**src/rtl/uart_pkg.sv**
```systemverilog
// ----------------------------------------------------------------------------
// uart_pkg
// Shared types and constants for the UART receiver slice.
//   rx_state_t     : receiver FSM states (IDLE, START, DATA, STOP)
//   OVERSAMPLE_DEF : default number of sample strobes per bit period
//   DATA_BITS_DEF  : default number of data bits per frame
//   clog2()        : counter width helper, never returns less than 1
// ----------------------------------------------------------------------------
package uart_pkg;

    localparam int OVERSAMPLE_DEF = 8;
    localparam int DATA_BITS_DEF  = 8;

    typedef enum logic [1:0] {
        IDLE  = 2'd0,
        START = 2'd1,
        DATA  = 2'd2,
        STOP  = 2'd3
    } rx_state_t;

    // Width needed to count 0..value-1. It is clamped to 1 so that a
    // degenerate parameter never produces a zero-width vector.
    function automatic int clog2(input int value);
        int result;
        int span;
        result = 0;
        span   = 1;
        while (span < value) begin
            span   = span * 2;
            result = result + 1;
        end
        return (result < 1) ? 1 : result;
    endfunction

endpackage

```
**src/rtl/uart_rx_core_if.sv**
```systemverilog
// ----------------------------------------------------------------------------
// uart_rx_core_if
// Bundles the receiver's line-side inputs and byte-side outputs.
//   samp_clk  : sample enable strobe (ref_clk domain)
//   in        : raw serial line
//   ready     : one-cycle pulse, new byte on out
//   out[7:0]  : last received byte
//   frame_err : stop bit error pulse (only when UART_RX_FRAME_ERR_EN is defined)
// Modports: master = receiver side, slave = line driver / byte consumer side.
// ----------------------------------------------------------------------------
interface uart_rx_core_if;

    logic       samp_clk;
    logic       in;
    logic       ready;
    logic [7:0] out;
`ifdef UART_RX_FRAME_ERR_EN
    logic       frame_err;

    modport master (input samp_clk, input in, output ready, output out, output frame_err);
    modport slave  (output samp_clk, output in, input ready, input out, input frame_err);
`else
    modport master (input samp_clk, input in, output ready, output out);
    modport slave  (output samp_clk, output in, input ready, input out);
`endif

endinterface

```
**src/rtl/uart_rx_sync.sv**
```systemverilog
// ----------------------------------------------------------------------------
// uart_rx_sync
// Two-flop synchronizer for the asynchronous serial line.
//   ref_clk  : clock
//   reset    : asynchronous active-low reset, loads PRESET into both flops
//   i_async  : asynchronous input
//   o_sync   : synchronized output
// PRESET is the idle line level so that reset never looks like a start bit.
// ----------------------------------------------------------------------------
module uart_rx_sync #(
    parameter logic PRESET = 1'b0
) (
    input  logic ref_clk,
    input  logic reset,
    input  logic i_async,
    output logic o_sync
);

    logic r_meta;
    logic r_sync;

    // Two back-to-back flops give the first one a full cycle to settle
    // before the value is used by any decision logic.
    always_ff @(posedge ref_clk or negedge reset) begin
        if (!reset) begin
            r_meta <= PRESET;
            r_sync <= PRESET;
        end else begin
            r_meta <= i_async;
            r_sync <= r_meta;
        end
    end

    assign o_sync = r_sync;

endmodule

```
**src/rtl/uart_rx_core.sv**
```systemverilog
// ----------------------------------------------------------------------------
// uart_rx_core
// Oversampling async serial receiver: one start bit, DATA_BITS data bits
// LSB first, one stop bit, no parity.
//   ref_clk : sole clock
//   reset   : asynchronous active-low reset
//   bus     : uart_rx_core_if.master (samp_clk, in, ready, out[, frame_err])
// Parameters: OVERSAMPLE (strobes per bit), DATA_BITS (<=8), IDLE_LEVEL.
// Optional feature macro: UART_RX_FRAME_ERR_EN adds the frame_err pulse.
// ----------------------------------------------------------------------------
module uart_rx_core
    import uart_pkg::*;
#(
    parameter int   OVERSAMPLE = OVERSAMPLE_DEF,
    parameter int   DATA_BITS  = DATA_BITS_DEF,
    parameter logic IDLE_LEVEL = 1'b0
) (
    input logic            ref_clk,
    input logic            reset,
    uart_rx_core_if.master bus
);

    localparam int PH_W  = clog2(OVERSAMPLE);
    localparam int BIT_W = clog2(DATA_BITS + 1);
    localparam int ALIGN = 8 - DATA_BITS;

    localparam logic [PH_W-1:0]  PH_ONE   = PH_W'(1);
    localparam logic [PH_W-1:0]  PH_MID   = PH_W'(OVERSAMPLE / 2);
    localparam logic [PH_W-1:0]  PH_LAST  = PH_W'(OVERSAMPLE - 1);
    localparam logic [BIT_W-1:0] BIT_LAST = BIT_W'(DATA_BITS - 1);

    logic w_sIn;
    logic w_startLvl;

    rx_state_t        r_state;
    logic [PH_W-1:0]  r_phase;
    logic [BIT_W-1:0] r_bitCnt;
    logic [7:0]       r_shift;
    logic [7:0]       r_out;
    logic             r_ready;
`ifdef UART_RX_FRAME_ERR_EN
    logic             r_frameErr;
`endif

    assign w_startLvl = ~IDLE_LEVEL;

    uart_rx_sync #(
        .PRESET (IDLE_LEVEL)
    ) u_sync (
        .ref_clk (ref_clk),
        .reset   (reset),
        .i_async (bus.in),
        .o_sync  (w_sIn)
    );

    // Receiver FSM. Timing is counted in sample strobes: the start edge is
    // confirmed half a bit later, then every full bit period lands in the
    // middle of the next bit. Data shifts in at the MSB, so after DATA_BITS
    // shifts the byte sits in the top bits and is right-aligned on delivery,
    // which leaves unused MSBs at zero. ready (and frame_err) default low
    // every ref_clk cycle so a pulse lasts exactly one cycle regardless of
    // samp_clk.
    always_ff @(posedge ref_clk or negedge reset) begin
        if (!reset) begin
            r_state    <= IDLE;
            r_phase    <= '0;
            r_bitCnt   <= '0;
            r_shift    <= '0;
            r_out      <= '0;
            r_ready    <= 1'b0;
`ifdef UART_RX_FRAME_ERR_EN
            r_frameErr <= 1'b0;
`endif
        end else begin
            r_ready    <= 1'b0;
`ifdef UART_RX_FRAME_ERR_EN
            r_frameErr <= 1'b0;
`endif
            if (bus.samp_clk) begin
                unique case (r_state)
                    IDLE: begin
                        if (w_sIn == w_startLvl) begin
                            r_state <= START;
                            r_phase <= PH_ONE;
                        end
                    end
                    START: begin
                        if (r_phase == PH_MID) begin
                            r_phase <= '0;
                            if (w_sIn == w_startLvl) begin
                                r_state  <= DATA;
                                r_bitCnt <= '0;
                                r_shift  <= '0;
                            end else begin
                                r_state <= IDLE;
                            end
                        end else begin
                            r_phase <= r_phase + PH_ONE;
                        end
                    end
                    DATA: begin
                        if (r_phase == PH_LAST) begin
                            r_phase <= '0;
                            r_shift <= {w_sIn, r_shift[7:1]};
                            if (r_bitCnt == BIT_LAST) begin
                                r_state <= STOP;
                            end else begin
                                r_bitCnt <= r_bitCnt + BIT_W'(1);
                            end
                        end else begin
                            r_phase <= r_phase + PH_ONE;
                        end
                    end
                    STOP: begin
                        if (r_phase == PH_LAST) begin
                            r_phase    <= '0;
                            r_bitCnt   <= '0;
                            r_out      <= r_shift >> ALIGN;
                            r_ready    <= 1'b1;
`ifdef UART_RX_FRAME_ERR_EN
                            r_frameErr <= (w_sIn != IDLE_LEVEL);
`endif
                            r_state    <= IDLE;
                        end else begin
                            r_phase <= r_phase + PH_ONE;
                        end
                    end
                    default: begin
                        r_state <= IDLE;
                        r_phase <= '0;
                    end
                endcase
            end
        end
    end

    assign bus.ready = r_ready;
    assign bus.out   = r_out;
`ifdef UART_RX_FRAME_ERR_EN
    assign bus.frame_err = r_frameErr;
`endif

endmodule

```
**src/flat_wrapper.sv**
```systemverilog
// flat-port wrapper written by rule: the top's interface ports become plain ports
module uart_rx_core_flat import uart_pkg::*;
#(
    parameter int   OVERSAMPLE = OVERSAMPLE_DEF,
    parameter int   DATA_BITS  = DATA_BITS_DEF,
    parameter logic IDLE_LEVEL = 1'b0
)
  (ref_clk, reset, bus_samp_clk, bus_in, bus_ready, bus_out);
  uart_rx_core_if bus_i ();
  input logic ref_clk;
  input logic reset;
  input wire logic [$bits(bus_i.samp_clk)-1:0] bus_samp_clk;
  input wire logic [$bits(bus_i.in)-1:0] bus_in;
  output wire logic [$bits(bus_i.ready)-1:0] bus_ready;
  output wire logic [$bits(bus_i.out)-1:0] bus_out;
  assign bus_i.samp_clk = bus_samp_clk;
  assign bus_i.in = bus_in;
  assign bus_ready = bus_i.ready;
  assign bus_out = bus_i.out;
  uart_rx_core #(.OVERSAMPLE(OVERSAMPLE), .DATA_BITS(DATA_BITS), .IDLE_LEVEL(IDLE_LEVEL)) u_core (.ref_clk(ref_clk), .reset(reset), .bus(bus_i));
endmodule
```
**config.mk**
```make
export PLATFORM = asap7
export DESIGN_NAME = uart_rx_core_flat
export DESIGN_NICKNAME = d
export VERILOG_FILES = /design/src/rtl/uart_pkg.sv /design/src/rtl/uart_rx_core_if.sv /design/src/rtl/uart_rx_sync.sv /design/src/rtl/uart_rx_core.sv /design/src/flat_wrapper.sv
export SDC_FILE = /design/constraint.sdc
export NUM_CORES = 1
export LEC_CHECK = 0
export ABC_CLOCK_PERIOD_IN_PS = 260
export BUFFER_PORTS_ARGS = -buffer_cell BUFx2_ASAP7_75t_R
export CELL_PAD_IN_SITES_DETAIL_PLACEMENT = 1
export CELL_PAD_IN_SITES_GLOBAL_PLACEMENT = 2
export CORE_MARGIN = 1
export CORE_UTILIZATION = 37
export CORNER = TC
export DETAILED_ROUTE_END_ITERATION = 16
export PLACE_DENSITY = 0.86
export SLEW_MARGIN = 20
export SYNTH_ARGS = -nofsm -noshare
export SYNTH_HDL_FRONTEND = slang
export SYNTH_SLANG_ARGS = --single-unit
export TNS_END_PERCENT = 100
```
**constraint.sdc**
```tcl
# times in ps, capacitances in fF
create_clock -name ref_clk -period 260 [get_ports ref_clk]
set_input_delay 13 -clock ref_clk [delete_from_list [all_inputs] [get_ports ref_clk]]
set_output_delay 13 -clock ref_clk [all_outputs]
set_load 0.5 [all_outputs]
```
Yosys cells after proc, flatten, opt, wreduce, memory -nomap -nowiden
Index checks and enable logic that the tools add are counted.
- input port bits: 4
- logic and storage cells: 56
- bits in registers: 28
- output and inout bits: 9
- add/subtract/negate cells: 2
- equality and inequality tests: 13
- mux-type cells: 24
- reductions and logical operators: 9
- operator list (cell ; number):
    2-to-1 mux 8 bit ; 3
    2-to-1 mux 4 bit ; 5
    case mux 8 bit (2 select lines) ; 1
    2-to-1 mux 2 bit ; 6
    case mux 4 bit (3 select lines) ; 1
    2-to-1 mux 3 bit ; 3
    case mux 3 bit (3 select lines) ; 1
    inequality test 2 x 1 -> 1 bit (second input constant) ; 4
    case mux 2 bit (4 select lines) ; 1
    AND reduction 7 bit ; 1
    equality test 3 bit (second input constant) ; 2
    inequality test 2 bit (second input constant) ; 3
    AND reduction 6 bit ; 1
    AND reduction 5 bit ; 1
    adder 4 x 1 -> 4 bit (second input constant) ; 1
    equality test 2 bit (second input constant) ; 2
    equality test 4 x 3 -> 1 bit (second input constant) ; 1
    adder 3 x 1 -> 3 bit (second input constant) ; 1
    2-to-1 mux 1 bit ; 3
    AND reduction 3 bit ; 1
    nonzero test 3 bit ; 1
    equality test 2 x 1 -> 1 bit (second input constant) ; 1
    zero test 2 bit ; 1
    AND reduction 2 bit ; 1
    other kinds (2) ; 2

Logic depth before layout (Yosys ltp)
Gate-level depths: netlist of run 1.
- depth in word-level cells: 4
- mapped depth: 8
- gate-level depth less buffers: 5

Hierarchy
Synthesis of run 1 repeated with hierarchy kept, for this count alone.
- cell total of the unflattened synthesis: 141
- area, all modules: 20.995 um2
- modules (own cells, without submodules) (module ; area each (um2) ; cells an instance ; sequential area each (um2) ; instances):
    uart_rx_core ; 20.048 ; 136 ; 9.856 ; 1
    uart_rx_sync ; 0.948 ; 5 ; 0.758 ; 1

Least setup slack after synthesis of run 1
No wires, ideal clock.
- path type: register to register
- from: register u_core.r_state[0]
- to: register u_core.r_shift[4]
- setup slack: -12.5 ps
- clock period less this slack: 272.5 ps
- stages on the path, launching flop included: 8
- setup time: 18.8 ps
- data required time: 241.2 ps
- arrival time: 253.7 ps
- path buffers: 3
- path through: DFFASRHQNx1 -> BUFx4f -> OR4x1 -> AO221x1 -> BUFx6f -> BUFx12f -> NAND2x1 -> OA21x2
- longest elaborated chain between the ends: 3
- elaborated cells on any way between the ends: 8
- classes of those cells: eq/ne: 5; mux: 1; reduce/logical: 2
- ends and longest elaborated chain (what ; line ; text):
    from (decl) ; uart_rx_core.sv:35 ; rx_state_t r_state;
    from (signal assigned) ; uart_rx_core.sv:65 ; r_state <= IDLE;
    from (signal assigned) ; uart_rx_core.sv:83 ; r_state <= START;
    from (signal assigned) ; uart_rx_core.sv:91 ; r_state <= DATA;
    equality test 2 bit or equality test 2 x 1 -> 1 bit (tied branches) ; uart_rx_core.sv:80 ; unique case (r_state)
    inequality test 2 x 1 -> 1 bit (no line) (tied with other cells) ; - ;
    AND reduction 5 bit (no line) ; - ;
    to (signal assigned) ; uart_rx_core.sv:104 ; r_shift <= {w_sIn, r_shift[7:1]};
    to (decl) ; uart_rx_core.sv:38 ; logic [7:0] r_shift;
Several ways; a longest one is shown, not always the timed one.
A chain may end at the register's enable or synchronous reset.

Worst setup path after layout of run 1
Ends and elaborated chain as after synthesis.

==> flow_metrics.py, run 1 <==
metrics = {
    "outcome": {
        "outcome": "finished, violations left",
        "failed_checks": "negative setup slack",
    },
    "finish": {
        "finish.net_count": 225,
        "area_growth_pct": 27.8,
        "num_antenna_cells": 0,
        "post_route_cells_drive_above_1_share": 0.386,
        "fillers": 399,
        "multi_input_gate_area_in_the_final_layout_sq_um": 9.65,
        "final_area_sq_um": 28.6,
        "regArea_sq_um": 10.6,
        "final_instance_count_excl_fillers": 276,
    },
    "synth": {
        "synth.yosys.seq_area_share": 0.475,
        "synth_top_flop_cell": "DFFASRHQNx1_ASAP7_75t_R",
        "gate_count_post_synth": 153,
        "synth_comb_area_leader": "simple AND/OR/NAND/NOR gates",
        "ys_ff_latch": 28,
        "simple_logic_cell_fraction_of_the_synthesized_area": 0.236,
        "xor_xnor_share_of_the_synthesized_area": 0.00782,
        "yosys-top-cells-count": "DFFASRHQNx1_ASAP7_75t_R (28), NAND2x1_ASAP7_75t_R (20), INVx1_ASAP7_75t_R (19)",
        "synth_fa_ha_area_frac": 0,
        "netlist_area_sq_um": 22.4,
        "synthDistinctLibCells": 30,
        "netlist.area_leader.share": 0.475,
        "top_cells_by_area_in_the_synthesized_netlist": "DFFASRHQNx1_ASAP7_75t_R (47%), OA21x2_ASAP7_75t_R (8.2%), NAND2x1_ASAP7_75t_R (7.8%), NOR2x1_ASAP7_75t_R (5.5%), INVx1_ASAP7_75t_R (3.7%)",
        "ys.warnings.count": 1,
        "synth.most_common_cell": "DFFASRHQNx1_ASAP7_75t_R",
        "synth_compound_area_frac": 0.181,
        "syn-mean-instance-area_sq_um": 0.146,
        "synth_largest_area_cell": "DFFASRHQNx1_ASAP7_75t_R",
        "synth-async-reset-ratio": 1.00,
    },
    "placed_design": {
        "dpl_cell_area_sq_um": 26.4,
        "place_worst_setup_slack_ps": -9.43,
        "gp_routability_congestion": 0.528,
        "place_hpwl_um": 298,
        "io_buffers": 12,
        "place_inst": 255,
    },
    "power": {
        "share_seq_of_total_power": 0.362,
        "switching_share": 0.377,
        "internal_power_mw": 0.413,
        "power.clock.fraction": 0.080,
        "leakagePower_nw": 19.9,
        "power.share.combinational": 0.559,
        "power.switching_mw": 0.250,
        "peakVddDrop_mv": 4.16,
        "cellPowerDensity_nw_per_um2": 23200,
    },
    "timing": {
        "skew_ps": 6.78,
        "period_needed_ps": 265,
        "layout_worst_path_cycle_share": 1.02,
        "setup_ws_ps": -5.05,
        "worstMarginPinSlew_ps": 123,
        "fmax_mhz": 3770,
        "relSlewSlack": 0.617,
        "slew_viol_final": 0,
        "finalHoldViolCount": 0,
        "rsz0062_at_grt": "yes",
        "setup-violations-final": 7,
    },
    "global_routing": {
        "number_of_global_route_vias_before_repair": 1429,
        "global_route.peak_usage_layer": "M2",
        "grt_usage": 0.0512,
        "globalRouteOverflowTotal": 0,
        "grt_max_degree": 29,
        "grt_util_m3": 0.107,
        "wire_length_of_the_first_global_routing_pass_um": 642,
        "m4_track_utilization_from_global_routing": 0.0113,
        "grtUsagem2": 0.115,
    },
    "detailed_routing": {
        "vias_per_cell": 5.59,
        "drc": 0,
        "detailedRoute.firstPassIterationCount": 2,
        "drtIter0Drc": 24,
        "route.vias.total": 1543,
        "antenna_violating_nets_post_route": 0,
        "wl_per_cell_um": 1.52,
        "wl_um": 419,
    },
    "critical_path": {
        "cp-end-kind": "flop",
        "crit_chain": "XOR2x1 > OA31x2 > AO221x1 > BUFx6f > NAND2x1 > OA21x2",
        "worstPathMaxFanout": 7,
        "worst-endpoint-arrival_ps": 305,
        "slowest_cell_on_crit_path": "DFFASRHQNx1_ASAP7_75t_R",
        "critical_path.startpoint_type": "flop",
        "cp_data_required_time_ps": 300,
        "timing_worst_setup_path_type": "flop to flop",
        "critical-path-max-stage-delay_ps": 86,
    },
    "floorplanning": {
        "die_area_sq_um": 95.5,
        "rows": 28,
        "floorplan.io_pins": 13,
        "die_w_um": 9.77,
        "start_util": 0.383,
        "core_sq_um": 58.4,
        "die_h_um": 9.77,
    },
    "cts": {
        "number_of_h_tree_levels": 1,
        "cts-buffers-inserted": 3,
        "cts_tree": "built",
        "cts_num_sinks": 28,
        "clock_tree.buffer_depth": 2,
        "worst_skew_pair_later_pin_latency_ps": 53,
        "path_clk_slew_ps": 51,
        "clock_tree.root_cell": "BUFx2_ASAP7_75t_R",
    },
    "worst_hold_path": {
        "path_class_of_the_lowest_slack_min_delay_path": "input port to async pin",
    },
    "job": {
        "max-cap-violations": 0,
    },
}
registers in the layout, indices dropped and copies added, names as in the netlist:
signal                flops
u_core.u_sync.o_sync      1
u_core.r_bitCnt           4
u_core.u_sync.r_meta      1
u_core.bus.ready          1
u_core.bus.out            8
u_core.r_phase            3
u_core.r_state            2
u_core.r_shift            8
cell usage in the layout (no fill, tap or decap), drive strengths merged:
master | netlist | routed
BUF | 9 | 48
NAND2 | 20 | 20
NOR3 | 2 | 2
OAI22 | 1 | 1
OAI21 | 4 | 4
OR4 | 4 | 4
OR3 | 6 | 6
AO21 | 4 | 4
AO211 | 1 | 1
OR2 | 1 | 1
TIEHI | 1 | 28
AND2 | 5 | 5
AO32 | 1 | 1
OA21 | 18 | 18
OA211 | 1 | 1
AO221 | 1 | 1
DFFASRHQN | 28 | 28
XOR2 | 1 | 1
OA31 | 1 | 1
AO22 | 3 | 3
AND3 | 6 | 6
NOR2 | 14 | 14
INV | 21 | 22
cell families after synthesis:
| group | after synthesis |
|---|---|
| simple gates | 58 |
| compound gates | 35 |
| buf+inv | 30 |
| flops | 28 |
| xor+xnor | 1 |
| other cells | 1 |
metal layers:
layer	up-vias	wire length, um
M1	599	-
M2	892	167
M3	45	225
M4	7	18
M5	0	8
M6	0	0
M7	-	0
critical path, delay by kind of cell (launching register included):
kind	cells	cell delay, ps
xor gates and xnor gates	1	33
DFF	1	86
buffers and inverters	1	25
and+or+nand+nor	1	12
AOI/OAI and AO/OA	3	95
through the flow:
stage                     setup TNS, ps   util  hold slack, ps  total power [mW]
final                             -27.2  0.490            1.59             0.663
after global routing              -78.6  0.490            4.33             0.686
after global placement                0  0.452            18.7             0.552
after detailed placement          -51.6  0.452            18.7             0.563
after CTS                         -25.8  0.475            3.00             0.633
after floorplan                   -29.8      -           -8.16             0.500
final cells by class:
cell class | instances | share of cell area
sequential | 28 | 0.371
multi-input combinational | 94 | 0.338
timing repair buffer | 45 | 0.146
tap | 56 | 0.0571
tie | 28 | 0.0429
inverter | 21 | 0.0347
clock buffer | 3 | 0.00765
clock inverter | 1 | 0.00255
final timing paths:
kind	start	endpoint	slack, ps	depth (start not counted)
hold / removal	reset	u_core.bus.out[0]	2	3
setup reg to reg	u_core.r_state[0]	u_core.r_shift[4]	-5	6
hold reg to reg	u_core.u_sync.r_meta	u_core.u_sync.o_sync	46	1
setup / recovery	u_core.r_state[0]	u_core.r_shift[4]	-5	6
min in group ref_clk	bus_samp_clk	u_core.r_phase[0]	16	4
max in group asynchronous	reset	u_core.r_state[0]	227	3
power groups by stage:
stage | clock network, mW | registers [mW] | logic, mW
global route | 0.0560 | 0.244 | 0.386
detailed placement | 0 | 0.249 | 0.314
global placement | 0 | 0.246 | 0.306
floorplan | 0 | 0.238 | 0.262
finish | 0.0528 | 0.240 | 0.370
CTS | 0.0537 | 0.241 | 0.338
timing repair:
action,in CTS,in global routing
gates resized for setup,1,10
cloned,0,2
setup buffers,3,4
pin swaps,0,4
hold buffers,8,0
hold endpoints to repair,30,0
endpoints found under the setup margin,12,16
(Power assumes the default switching activity.)
==> run 2, diff against run 1 <==
- ABC_CLOCK_PERIOD_IN_PS: 260 -> 320
- CORE_UTILIZATION: 37 -> 44
- PLACE_DENSITY: 0.86 -> 0.94
- clock period: 260 -> 320 ps (I/O delays scaled with it)
==> run 2 against run 1 <==
  * The run now ends clean
  * Clock skew shrank 2.1 ps
  * Register-to-register slack gained 37 ps
  * Worst hold slack gained 5.1 ps
  * Sequential share of layout area grew 3.9 points
  * Total power shrank 30%
  * Utilization grew 3.2 points
  * Sequential cell count is the same
  * Critical path type unchanged
  * Largest power group unchanged
==> flow_metrics.py, run 2 (synthesis gave the netlist of run 1 again) <==
metrics = {
    "global_routing": {
        "grt_usage": 0.0548,
        "globalRouteOverflowTotal": 0,
        "number_of_global_route_vias_before_repair": 1425,
        "grt_max_degree": 29,
        "wire_length_of_the_first_global_routing_pass_um": 616,
    },
    "detailed_routing": {
        "detailedRoute.firstPassIterationCount": 3,
        "wl_per_cell_um": 1.41,
        "drtIter0Drc": 30,
        "vias_per_cell": 5.58,
        "drc": 0,
        "route.vias.total": 1395,
        "antenna_violating_nets_post_route": 0,
        "wl_um": 353,
    },
    "cts": {
        "cts_resized": 0,
        "worst_skew_pair_later_pin_latency_ps": 51,
        "path_clk_slew_ps": 44,
        "number_of_h_tree_levels": 1,
        "clock_tree.buffer_depth": 2,
        "clock_tree.root_cell": "BUFx2_ASAP7_75t_R",
        "cts_tree": "built",
        "post-cts-setup-buffers": 0,
        "cts_num_sinks": 28,
        "cts-buffers-inserted": 3,
    },
    "floorplanning": {
        "core_sq_um": 49.7,
        "die_w_um": 9.13,
        "die_area_sq_um": 83.3,
        "rows": 26,
        "floorplan.io_pins": 13,
        "start_util": 0.450,
        "die_h_um": 9.13,
    },
    "finish": {
        "multi_input_gate_area_in_the_final_layout_sq_um": 9.51,
        "post_route_cells_drive_above_1_share": 0.293,
        "fillers": 344,
        "final_instance_count_excl_fillers": 250,
        "final_area_sq_um": 25.9,
        "area_growth_pct": 15.7,
        "regArea_sq_um": 10.6,
        "mostFrequentLayoutCells": "DFFASRHQNx1_ASAP7_75t_R (28), TIEHIx1_ASAP7_75t_R (28), BUFx2_ASAP7_75t_R (21), NAND2x1_ASAP7_75t_R (20), INVx1_ASAP7_75t_R (19)",
        "utilization": 0.521,
        "num_antenna_cells": 0,
        "finish.net_count": 204,
    },
    "timing": {
        "finalHoldViolCount": 0,
        "fin_setup_tns_ps": 0,
        "period_needed_ps": 288,
        "rsz0062_at_grt": "no",
        "relSlewSlack": 0.605,
        "worst_hold_slack_ps": 6.68,
        "skew_ps": 4.71,
        "setup-violations-final": 0,
        "worstMarginPinSlew_ps": 126,
        "setup_ws_ps": 31.7,
        "fmax_mhz": 3470,
        "layout_worst_path_cycle_share": 0.901,
        "slew_viol_final": 0,
    },
    "placed_design": {
        "gp_routability_congestion": 0.507,
        "io_buffers": 12,
        "dpl_cell_area_sq_um": 25.2,
        "place_worst_setup_slack_ps": 41.0,
        "place_inst": 241,
        "place_hpwl_um": 270,
    },
    "critical_path": {
        "cp-end-kind": "flop",
        "critical-path-max-stage-delay_ps": 98,
        "crit_chain": "XOR2x1 > OA31x2 > AO221x1 > BUFx3 > NAND2x1 > OA21x2",
        "r2r_cells": 6,
        "worstPathMaxFanout": 14,
        "critical_path.startpoint_type": "flop",
        "slowest_cell_on_crit_path": "DFFASRHQNx1_ASAP7_75t_R",
        "worst-endpoint-arrival_ps": 324,
        "timing_worst_setup_path_type": "flop to flop",
        "cp_data_required_time_ps": 356,
    },
    "power": {
        "power_after_layout_mw": 0.462,
        "cellPowerDensity_nw_per_um2": 17900,
        "peakVddDrop_mv": 3.16,
        "leakagePower_nw": 15.7,
    },
    "worst_hold_path": {
        "path_class_of_the_lowest_slack_min_delay_path": "input port to async pin",
    },
    "job": {
        "max-cap-violations": 0,
    },
    "outcome": {
        "outcome": "finished clean",
    },
}
[run 2: final cells by class]
type | count | share of cell area
Sequential cell | 28 | 0.410
Inverter | 21 | 0.0372
Tie cell | 28 | 0.0473
Tap cell | 52 | 0.0586
Timing Repair Buffer | 24 | 0.0710
Clock buffer | 3 | 0.00845
Multi-Input combinational cell | 94 | 0.367
[run 2: final timing paths]
| kind | from | end | slack [ps] |
|---|---|---|---|
| max | u_core.r_state[0] | u_core.r_shift[6] | 32 |
| max reg2reg | u_core.r_state[0] | u_core.r_shift[6] | 32 |
| min in group ref_clk | bus_samp_clk | u_core.r_phase[0] | 7 |
| min | reset | u_core.bus.out[0] | 7 |
| max in group asynchronous | reset | u_core.r_shift[7] | 279 |
| min reg2reg | u_core.u_sync.r_meta | u_core.u_sync.o_sync | 46 |
[run 2: critical path: cells and delay by family, from the launching register on]
| family | cells | cell delay, ps |
|---|---|---|
| buffers and inverters | 1 | 31 |
| and+or+nand+nor | 1 | 17 |
| AOI/OAI and AO/OA | 3 | 90 |
| DFF | 1 | 98 |
| xor gates and xnor gates | 1 | 36 |
[run 2: routing by layer]
| metal | GRT usage | wire [um] | part of all wire |
|---|---|---|---|
| M2 | 0.117 | 140 | 0.40 |
| M3 | 0.123 | 191 | 0.54 |
| M4 | 0.0110 | 15 | 0.042 |
| M5 | 0.0130 | 4 | 0.011 |
| M6 | 0 | 0 | 0 |
| M7 | 0 | 0 | 0 |
[run 2: power breakdown]
| group | switching [mW] | internal (mW) | leakage (nW) |
|---|---|---|---|
| logic | 0.106 | 0.117 | 10.8 |
| registers | 0.0450 | 0.156 | 4.71 |
| clock network | 0.0286 | 0.00988 | 0.205 |
| total | 0.179 | 0.283 | 15.7 |
[run 2: what timing repair did]
action,CTS,global route
hold endpoints to repair,30,0
endpoints found under the setup margin,0,0
hold buffers,6,0
